$ cat src/rtl/slave_checksum_pkg.sv
`default_nettype none
// ============================================================================
// Module   : slave_checksum_pkg
// Purpose  : Shared state encoding and default widths for checksum slaves.
// Revision : 1.0
// ============================================================================
package slave_checksum_pkg;

  localparam int c_DEF_ADDR_W = 8;
  localparam int c_DEF_DATA_W = 8;
  localparam int c_DEF_SUM_W  = 16;

  typedef enum logic [1:0] {
    ST_IDLE  = 2'b00,
    ST_READ  = 2'b01,
    ST_DRAIN = 2'b10,
    ST_DONE  = 2'b11
  } state_t;

endpackage
`default_nettype wire

$ cat src/rtl/slave_checksum_if.sv
`default_nettype none
// ============================================================================
// Module   : slave_checksum_if
// Purpose  : Trigger/done handshake plus memory read port of a checksum slave.
// Revision : 1.0
// ============================================================================
interface slave_checksum_if
  import slave_checksum_pkg::*;
#(
  parameter int ADDR_W = c_DEF_ADDR_W,
  parameter int DATA_W = c_DEF_DATA_W,
  parameter int SUM_W  = c_DEF_SUM_W
) ();

  logic              trigger;
  logic [ADDR_W-1:0] base_addr;
  logic [ADDR_W:0]   length;
  logic              done;
  logic [SUM_W-1:0]  result;
  logic              overflow;
  logic              busy;

  logic              mem_rd;
  logic [ADDR_W-1:0] mem_addr;
  logic [DATA_W-1:0] mem_rdata;

  modport slave (
    input  trigger, base_addr, length, mem_rdata,
    output done, result, overflow, busy, mem_rd, mem_addr
  );

  modport master (
    output trigger, base_addr, length, mem_rdata,
    input  done, result, overflow, busy, mem_rd, mem_addr
  );

endinterface
`default_nettype wire

$ cat src/rtl/slave_checksum_accum.sv
`default_nettype none
// ============================================================================
// Module   : checksum_accum
// Purpose  : Modular accumulator with sticky carry; outputs include this cycle's word.
// Revision : 1.0
// ============================================================================
module checksum_accum #(
  parameter int DATA_W = 8,
  parameter int SUM_W  = 16
) (
  input  wire logic              clk,
  input  wire logic              rst_n,
  input  wire logic              i_clear,
  input  wire logic              i_enable,
  input  wire logic [DATA_W-1:0] i_data,
  output logic      [SUM_W-1:0]  o_sum,
  output logic                   o_carry
);

  logic [SUM_W-1:0] r_sum;
  logic             r_carry;
  logic [SUM_W:0]   w_add;
  logic [SUM_W-1:0] w_sum_nxt;
  logic             w_carry_nxt;

  assign w_add = {1'b0, r_sum} + {{(SUM_W + 1 - DATA_W){1'b0}}, i_data};

  // Clear wins over enable so a job accept always starts from zero.
  always_comb begin
    w_sum_nxt   = r_sum;
    w_carry_nxt = r_carry;
    if (i_clear) begin
      w_sum_nxt   = '0;
      w_carry_nxt = 1'b0;
    end else if (i_enable) begin
      w_sum_nxt   = w_add[SUM_W-1:0];
      w_carry_nxt = r_carry | w_add[SUM_W];
    end
  end

  always_ff @(posedge clk or negedge rst_n) begin
    if (!rst_n) begin
      r_sum   <= '0;
      r_carry <= 1'b0;
    end else begin
      r_sum   <= w_sum_nxt;
      r_carry <= w_carry_nxt;
    end
  end

  assign o_sum   = w_sum_nxt;
  assign o_carry = w_carry_nxt;

endmodule
`default_nettype wire

$ cat src/rtl/slave_checksum.sv
`default_nettype none
// ============================================================================
// Module   : slave_checksum
// Purpose  : Trigger/done responder that checksums a memory block of LEN words.
// Revision : 1.0
// ============================================================================
module slave_checksum
  import slave_checksum_pkg::*;
#(
  parameter int ADDR_W = c_DEF_ADDR_W,
  parameter int DATA_W = c_DEF_DATA_W,
  parameter int SUM_W  = c_DEF_SUM_W
) (
  input  wire logic     clk,
  input  wire logic     rst_n,
  slave_checksum_if.slave bus
);

  state_t            r_state, w_state_nxt;
  logic [ADDR_W-1:0] r_addr, w_addr_nxt;
  logic [ADDR_W:0]   r_remain, w_remain_nxt;
  logic              r_rd_valid;
  logic [SUM_W-1:0]  r_result;
  logic              r_overflow;
  logic              w_mem_rd;
  logic              w_publish;
  logic              w_accept;
  logic              w_busy;
  logic [SUM_W-1:0]  w_sum;
  logic              w_carry;

  assign w_accept = (r_state == ST_IDLE) && bus.trigger;
  assign w_busy   = (r_state == ST_READ) || (r_state == ST_DRAIN);

  always_comb begin
    w_state_nxt  = r_state;
    w_addr_nxt   = r_addr;
    w_remain_nxt = r_remain;
    w_mem_rd     = 1'b0;
    w_publish    = 1'b0;
    case (r_state)
      ST_IDLE: begin
        if (bus.trigger) begin
          w_addr_nxt   = bus.base_addr;
          w_remain_nxt = bus.length;
          w_state_nxt  = (bus.length != '0) ? ST_READ : ST_DRAIN;
        end
      end
      ST_READ: begin
        w_mem_rd = 1'b1;
        if (!bus.trigger) begin
          w_state_nxt = ST_IDLE;
        end else begin
          w_addr_nxt   = r_addr + 1'b1;
          w_remain_nxt = r_remain - 1'b1;
          if (r_remain == {{ADDR_W{1'b0}}, 1'b1}) begin
            w_state_nxt = ST_DRAIN;
          end
        end
      end
      ST_DRAIN: begin
        if (!bus.trigger) begin
          w_state_nxt = ST_IDLE;
        end else begin
          w_state_nxt = ST_DONE;
          w_publish   = 1'b1;
        end
      end
      ST_DONE: begin
        if (!bus.trigger) begin
          w_state_nxt = ST_IDLE;
        end
      end
      default: w_state_nxt = ST_IDLE;
    endcase
  end

  always_ff @(posedge clk or negedge rst_n) begin
    if (!rst_n) begin
      r_state    <= ST_IDLE;
      r_addr     <= '0;
      r_remain   <= '0;
      r_rd_valid <= 1'b0;
      r_result   <= '0;
      r_overflow <= 1'b0;
    end else begin
      r_state    <= w_state_nxt;
      r_addr     <= w_addr_nxt;
      r_remain   <= w_remain_nxt;
      r_rd_valid <= w_mem_rd;
      if (w_publish) begin
        r_result   <= w_sum;
        r_overflow <= w_carry;
      end
    end
  end

  // Read data landing after an abort (state back in IDLE) is ignored.
  checksum_accum #(
    .DATA_W (DATA_W),
    .SUM_W  (SUM_W)
  ) u_accum (
    .clk      (clk),
    .rst_n    (rst_n),
    .i_clear  (w_accept),
    .i_enable (r_rd_valid && w_busy),
    .i_data   (bus.mem_rdata),
    .o_sum    (w_sum),
    .o_carry  (w_carry)
  );

  assign bus.mem_rd   = w_mem_rd;
  assign bus.mem_addr = r_addr;
  assign bus.done     = (r_state == ST_DONE);
  assign bus.result   = r_result;
  assign bus.overflow = r_overflow;
  assign bus.busy     = w_busy;

endmodule
`default_nettype wire

$ cat src/flat_wrapper.sv
// flat-port wrapper written by rule: the top's interface ports become plain ports
module slave_checksum_flat import slave_checksum_pkg::*;
#(
  parameter int ADDR_W = c_DEF_ADDR_W,
  parameter int DATA_W = c_DEF_DATA_W,
  parameter int SUM_W  = c_DEF_SUM_W
)
  (clk, rst_n, bus_trigger, bus_base_addr, bus_length, bus_mem_rdata, bus_done, bus_result, bus_overflow, bus_busy, bus_mem_rd, bus_mem_addr);
  slave_checksum_if #(.ADDR_W(ADDR_W), .DATA_W(DATA_W), .SUM_W(SUM_W)) bus_i ();
  input  wire logic clk;
  input  wire logic rst_n;
  input wire logic [$bits(bus_i.trigger)-1:0] bus_trigger;
  input wire logic [$bits(bus_i.base_addr)-1:0] bus_base_addr;
  input wire logic [$bits(bus_i.length)-1:0] bus_length;
  input wire logic [$bits(bus_i.mem_rdata)-1:0] bus_mem_rdata;
  output wire logic [$bits(bus_i.done)-1:0] bus_done;
  output wire logic [$bits(bus_i.result)-1:0] bus_result;
  output wire logic [$bits(bus_i.overflow)-1:0] bus_overflow;
  output wire logic [$bits(bus_i.busy)-1:0] bus_busy;
  output wire logic [$bits(bus_i.mem_rd)-1:0] bus_mem_rd;
  output wire logic [$bits(bus_i.mem_addr)-1:0] bus_mem_addr;
  assign bus_i.trigger = bus_trigger;
  assign bus_i.base_addr = bus_base_addr;
  assign bus_i.length = bus_length;
  assign bus_i.mem_rdata = bus_mem_rdata;
  assign bus_done = bus_i.done;
  assign bus_result = bus_i.result;
  assign bus_overflow = bus_i.overflow;
  assign bus_busy = bus_i.busy;
  assign bus_mem_rd = bus_i.mem_rd;
  assign bus_mem_addr = bus_i.mem_addr;
  slave_checksum #(.ADDR_W(ADDR_W), .DATA_W(DATA_W), .SUM_W(SUM_W)) u_core (.clk(clk), .rst_n(rst_n), .bus(bus_i));
endmodule
$ cat config.mk
export PLATFORM = asap7
export DESIGN_NAME = slave_checksum_flat
export DESIGN_NICKNAME = d
export VERILOG_FILES = /design/src/rtl/slave_checksum_pkg.sv /design/src/rtl/slave_checksum_if.sv /design/src/rtl/slave_checksum_accum.sv /design/src/rtl/slave_checksum.sv /design/src/flat_wrapper.sv
export SDC_FILE = /design/constraint.sdc
export NUM_CORES = 1
export LEC_CHECK = 0
export ABC_AREA = 1
export BUFFER_PORTS_ARGS = -buffer_cell BUFx2_ASAP7_75t_R
export CORE_MARGIN = 3
export CORE_UTILIZATION = 50
export CORNER = TC
export CTS_CLUSTER_DIAMETER = 10
export DETAILED_ROUTE_END_ITERATION = 10
export PLACE_DENSITY = 0.72
export SKIP_LAST_GASP = 1
export SLEW_MARGIN = 20
export SYNTH_ARGS = -nofsm -noshare
export SYNTH_HDL_FRONTEND = slang
export SYNTH_SLANG_ARGS = --single-unit
$ cat constraint.sdc
# times in ps, capacitances in fF
create_clock -name clk -period 390 [get_ports clk]
set_clock_uncertainty 5 [all_clocks]
set_input_delay 78 -clock clk [delete_from_list [all_inputs] [get_ports clk]]
set_output_delay 78 -clock clk [all_outputs]
set_load 0.5 [all_outputs]
==> flow_summary.ini, run 1 <==
[clock_network]
cts_root_buffer = BUFx2
cts-htree-levels = 2
clock_sinks = 54
cts_tree = built
path_clk_slew_ps = 51
cts_buffer_depth = 2
cts_made_buffers = 5
clock_latency_ps = 61

[timing]
setup-tns-final_ps = 0
worst_hold_slack_ps = 15.88
period_needed_ps = 361.4
final_max_slew_viol_count = 0
slew_headroom_pct = 65.09
fmax_mhz = 2767
hold_viol = 0
fin_crit_sh_pct = 92.67
rsz0062_at_grt = no
tightestPinTransition_ps = 111.7
setup_viol = 0

[placement]
place_inst = 581
port-buffer-count = 55
dp_hpwl_um = 846.2
placedInstanceArea_um2 = 60.11
place.gp.congestion = 0.5444

[setup_path]
worst-path-buf-inv = 4
cpLargestDelayFamily = buffers and inverters
crit_path_end = bus_mem_rd
crit_path_top_delay_cell = DFFASRHQNx1
cp_cell_sequence = INVx5 > NAND2x2 > BUFx3 > INVx2 > BUFx2
reg2reg_from = u_core.r_state[0]
cp_max_fo = 17
cp-start-kind = flip-flop
cp.depth = 5
worstSetupPathType = reg -> out
endpoint_kind = output port
cp-startpoint = u_core.r_state[0]
critical-path-max-stage-delay_ps = 83
r2r_slack_ps = 50
r2r_cells = 10
worstReg2RegEnd = u_core.bus.result[9]
crit_required_ps = 307
arrival_ps = 278

[grt]
grt_remaining_overflow = 0
grt_max_degree = 55
grt_pass1_wl_um = 1702
grt_pass1_vias = 3479
grt_usage_pct = 4.925

[power]
p_total_w = 0.0007919
powerDensity_nw_per_um2 = 12810
p_int_w = 0.0004610
peakVddDrop_uv = 4497
p_sw_w = 0.0003309
p_seq_share_pct = 36.6
sw_frac_of_total_pct = 41.78
p_leak_nw = 39.35
p_comb_share_pct = 52.5
clock_power_share_pct = 10.9

[layout]
finalInstanceArea_um2 = 61.83
drive_above_1_share_pct = 22.88
antennaDiodeCount = 0
syn_to_final_growth_pct = 17.87
fin_cells = 594
fin_nets = 548

[synth]
synthTopCellsByArea = DFFASRHQNx1 (39%), NOR2x1 (8.3%), NAND2x1 (8.0%)
yosys-top-cells-count = INVx1 (76), DFFASRHQNx1 (54), NOR2x1 (50), NAND2x1 (48)
synthArstFlopShare_pct = 100.0
yosysUniqueCellTypes = 35
synth-warning-count = 1
synth_seq_cells = 54
netlist.area_leader.share_pct = 39.02
syn_area_per_cell_um2 = 0.1289
yosysMostFrequentCell = INVx1
synth.cell_area_um2 = 52.46
yosysTopAreaCell = DFFASRHQNx1
syn_inst = 407
synth_ff_type = DFFASRHQNx1
yosysSeqAreaShare_pct = 39.02

[route]
drt_iter0_markers = 80
totalWireLength_um = 1076
postRouteAntennaNets = 0
num_vias = 3698
drc = 0
wl_m4_um = 101
wl_m2_um = 410
vias_per_cell = 6.226
routedWlPerCell_um = 1.811
firstDrtPassIters = 4
routed-wl-m3_um = 504

[worst_hold_path]
hold_class = in -> async

[die]
core-area_um2 = 102.0
die_y_um = 16.24
ios = 56
dieArea_um2 = 263.8
start_util_pct = 51.45
die_w_um = 16.24
row_count = 37

[run_status]
outcome = finished clean

[run]
cap_violations = 0
layout make-up:
| cell class | instances | area (µm²) |
|---|---|---|
| Timing Repair Buffer | 67 | 5.511 |
| Clock buffer | 8 | 0.8165 |
| Tap cell | 74 | 2.158 |
| Tie cell | 54 | 2.362 |
| Sequential cell | 54 | 20.47 |
| Multi-Input combinational cell | 257 | 26.90 |
| Inverter | 80 | 3.616 |
| Fill cell | 606 | 40.12 |
how the worst min path moves through the flow:
stage | end | slack (ps) | cells after the start
floorplan | u_core.bus.mem_addr[7] | 51 | 1
finish | u_core.bus.result[6] | 16 | 2
global route | u_core.u_accum.r_sum[5] | 14 | 2
global placement | u_core.bus.mem_addr[7] | 52 | 1
CTS | u_core.r_remain[3] | 25 | 3
detailed placement | u_core.bus.mem_addr[2] | 54 | 1
worst reg2reg max path: stages, from the launching register on:
cell and delay, ps:
DFFASRHQNx1 83, BUFx3 32, BUFx3 25, NAND2x1 18
AOI21x1 21, INVx2 32, AOI21x1 42, NAND2x2 19
NAND2x1 16, NAND2x1 15, AOI21x1 13
power groups by stage:
stage	clock network, W	registers [W]	logic, W
after detailed placement	0	0.000298	0.000414
after global placement	0	0.000296	0.000410
final	0.0000864	0.000290	0.000416
after CTS	0.0000879	0.000290	0.000419
after floorplan	0	0.000287	0.000343
after global routing	0.0000915	0.000294	0.000444
state kept, by name, summed over array words and instances (netlist names):
name                    flops
u_core.r_rd_valid           1
u_core.r_remain             9
u_core.r_state              2
u_core.u_accum.r_sum       16
u_core.bus.result          16
u_core.u_accum.r_carry      1
u_core.bus.mem_addr         8
u_core.bus.overflow         1
timing repair:
action                                  CTS  global route
endpoints found under the setup margin    1             1
hold endpoints to repair                  0             4
resized for setup                         0             1
setup buffers                             2             0
pin swaps                                 0             0
hold buffers                              0             1
cell usage in the layout, fill, tap and decap left out, types with 3 or more instances in the layout:
cell type	n
AOI21x1	30
OR4x1	4
TIEHIx1	54
OAI22x1	4
BUFx2	62
INVx1	75
AO22x1	3
XOR2x2	8
NOR3x1	3
DFFASRHQNx1	54
OR3x1	3
XNOR2x2	6
NOR2x1	50
BUFx3	9
OAI21x1	18
AND2x2	8
AOI22x1	4
NAND2x1	48
OA21x2	9
AND3x1	10
OA211x2	6
INVx2	4
AO21x1	30
routing by layer:
| metal | GRT usage [%] | vias up | share of wire (%) |
|---|---|---|---|
| M7 | 0 | - | 0 |
| M6 | 0 | 0 | 0 |
| M5 | 1.883 | 0 | 5.5 |
| M4 | 2.387 | 38 | 9.4 |
| M3 | 9.297 | 153 | 47 |
| M2 | 10.52 | 2052 | 38 |
| M1 | - | 1455 | - |
cell families after synthesis:
| family | synth area share, % |
|---|---|
| fa+ha+maj | 0.3891 |
| xor+xnor | 4.614 |
| other cells | 0.08338 |
| flops | 39.02 |
| compound gates | 22.96 |
| buf+inv | 9.616 |
| simple gates | 23.32 |
through the flow:
stage / setup WS, ps / util (%)
global placement: 44.99 / 58.96
detailed placement: 40.95 / 58.96
global route: 17.20 / 60.65
floorplan: 84.60 / -
CTS: 11.30 / 59.93
finish: 28.59 / 60.65
Note: power is estimated with default switching activity, not from simulation.
==> run 2: changes to the inputs <==
--- a/config.mk
+++ b/config.mk
@@ -8,11 +8,10 @@
 export ABC_AREA = 1
 export BUFFER_PORTS_ARGS = -buffer_cell BUFx2_ASAP7_75t_R
 export CORE_MARGIN = 3
-export CORE_UTILIZATION = 50
+export CORE_UTILIZATION = 40
 export CORNER = TC
 export CTS_CLUSTER_DIAMETER = 10
 export DETAILED_ROUTE_END_ITERATION = 10
-export PLACE_DENSITY = 0.72
 export SKIP_LAST_GASP = 1
 export SLEW_MARGIN = 20
 export SYNTH_ARGS = -nofsm -noshare
==> flow_summary.ini, run 2 (same netlist as run 1, synthesis figures left out) <==
[setup_path]
worstSetupPathType = reg -> out
cp_max_fo = 8
cp-start-kind = flip-flop
cp_cell_sequence = INVx5 > NAND2x2 > INVx1 > BUFx2
crit_path_top_delay_cell = DFFASRHQNx1
critical-path-max-stage-delay_ps = 107
arrival_ps = 286
crit_required_ps = 307
endpoint_kind = output port

[placement]
dp_hpwl_um = 875.7
place.gp.congestion = 0.5207
port-buffer-count = 55
place_inst = 589

[layout]
mostFrequentLayoutCells = INVx1 (76), BUFx2 (55), DFFASRHQNx1 (54), TIEHIx1 (54), NOR2x1 (50)
fin_nets = 543
nFillCells = 733
fin_cells = 597
syn_to_final_growth_pct = 16.98
layout_commonest_cell = INVx1
drive_above_1_share_pct = 21.94
antennaDiodeCount = 0

[grt]
grt_remaining_overflow = 0
grt_max_degree = 41
grt_pass1_wl_um = 1739
grt_usage_pct = 4.473
grt_pass1_vias = 3461

[run_status]
outcome = finished clean

[route]
num_vias = 3704
drc = 0
vias_per_cell = 6.204
postRouteAntennaNets = 0
totalWireLength_um = 1100
drt_iter0_markers = 61
routedWlPerCell_um = 1.843
firstDrtPassIters = 4

[power]
powerDensity_nw_per_um2 = 13010
peakVddDrop_uv = 3162
p_total_w = 0.0007981
p_leak_nw = 38.37

[die]
die_w_um = 17.45
ios = 56
core-area_um2 = 126.1
die_y_um = 17.45
dieArea_um2 = 304.5
start_util_pct = 41.59
row_count = 41

[clock_network]
cts_hold_buf = 0
post_cts_resized = 0
cts-htree-levels = 2
clock_latency_ps = 62
clock_sinks = 54
cts_buffer_depth = 2
cts_tree = built
cts_setup_buffers = 0
path_clk_slew_ps = 31
cts_made_buffers = 5
cts_root_buffer = BUFx4

[run]
cap_violations = 0

[timing]
final_max_slew_viol_count = 0
tightestPinTransition_ps = 148.9
fin_crit_sh_pct = 94.67
fmax_mhz = 2708
hold_viol = 0
rsz0062_at_grt = no
period_needed_ps = 369.2
setup-tns-final_ps = 0
slew_headroom_pct = 53.46
setup_viol = 0

[worst_hold_path]
hold_class = in -> async
## run 2: cell types whose count changed in the layout (fill, tap and decap cells not counted), sizes merged
cell	previous run	this run
BUF	75	69
INV	80	81
## run 2: worst paths after layout
check,depth (start not counted),from,endpoint,slack (ps)
max in group asynchronous,2,rst_n,u_core.bus.mem_addr[5],260
max,4,u_core.r_state[0],bus_mem_rd,21
min reg2reg,1,u_core.bus.mem_addr[7],u_core.bus.mem_addr[7],51
min in group clk,3,bus_length[3],u_core.r_remain[3],30
min,1,rst_n,u_core.bus.result[5],11
max reg2reg,5,u_core.r_state[0],u_core.bus.mem_addr[4],54
## run 2: layer usage
layer  up-vias  track usage (%)  wire (µm)
M2        2065            9.630        425
M4          44            1.850         99
M7           -                0          0
M3         150            8.107        500
M6           0                0          0
M1        1445                -          -
M5           0            2.452         75
## run 2: worst max-delay path: cells and delay by family, from the launching register on
kind | cells | cell delay [ps]
flops | 1 | 107
buf+inv | 3 | 89
simple gates | 1 | 25
## run 2: layout make-up
type                    count  area [µm²]  area share [%]
clock buffers               7      0.8602           1.402
well taps                  82       2.391           3.896
flip-flops and latches     54       20.47           33.36
tie cells                  54       2.362           3.849
inverters                  80       3.601           5.868
repair buffers             62       4.680           7.627
clock inverters             1      0.1021          0.1663
multi-input cells         257       26.90           43.83
## run 2: metrics by stage
stage               setup slack, ps  instance area, µm²  hold slack [ps]  util (%)
finish                        20.78               61.37            11.11     48.65
global route                  7.845               61.37            7.742     48.65
CTS                           19.70               61.37            9.576     48.65
detailed placement            41.28               60.40            52.74     47.89
global placement              43.66               60.40            52.21     47.89
floorplan                     84.60               54.78            50.88         -
## run 2: where the power goes
part	switching (W)	leakage, nW	internal [W]
clock network	0.0000547	1.20	0.0000422
logic	0.000223	28.0	0.000186
registers	0.0000537	9.13	0.000238
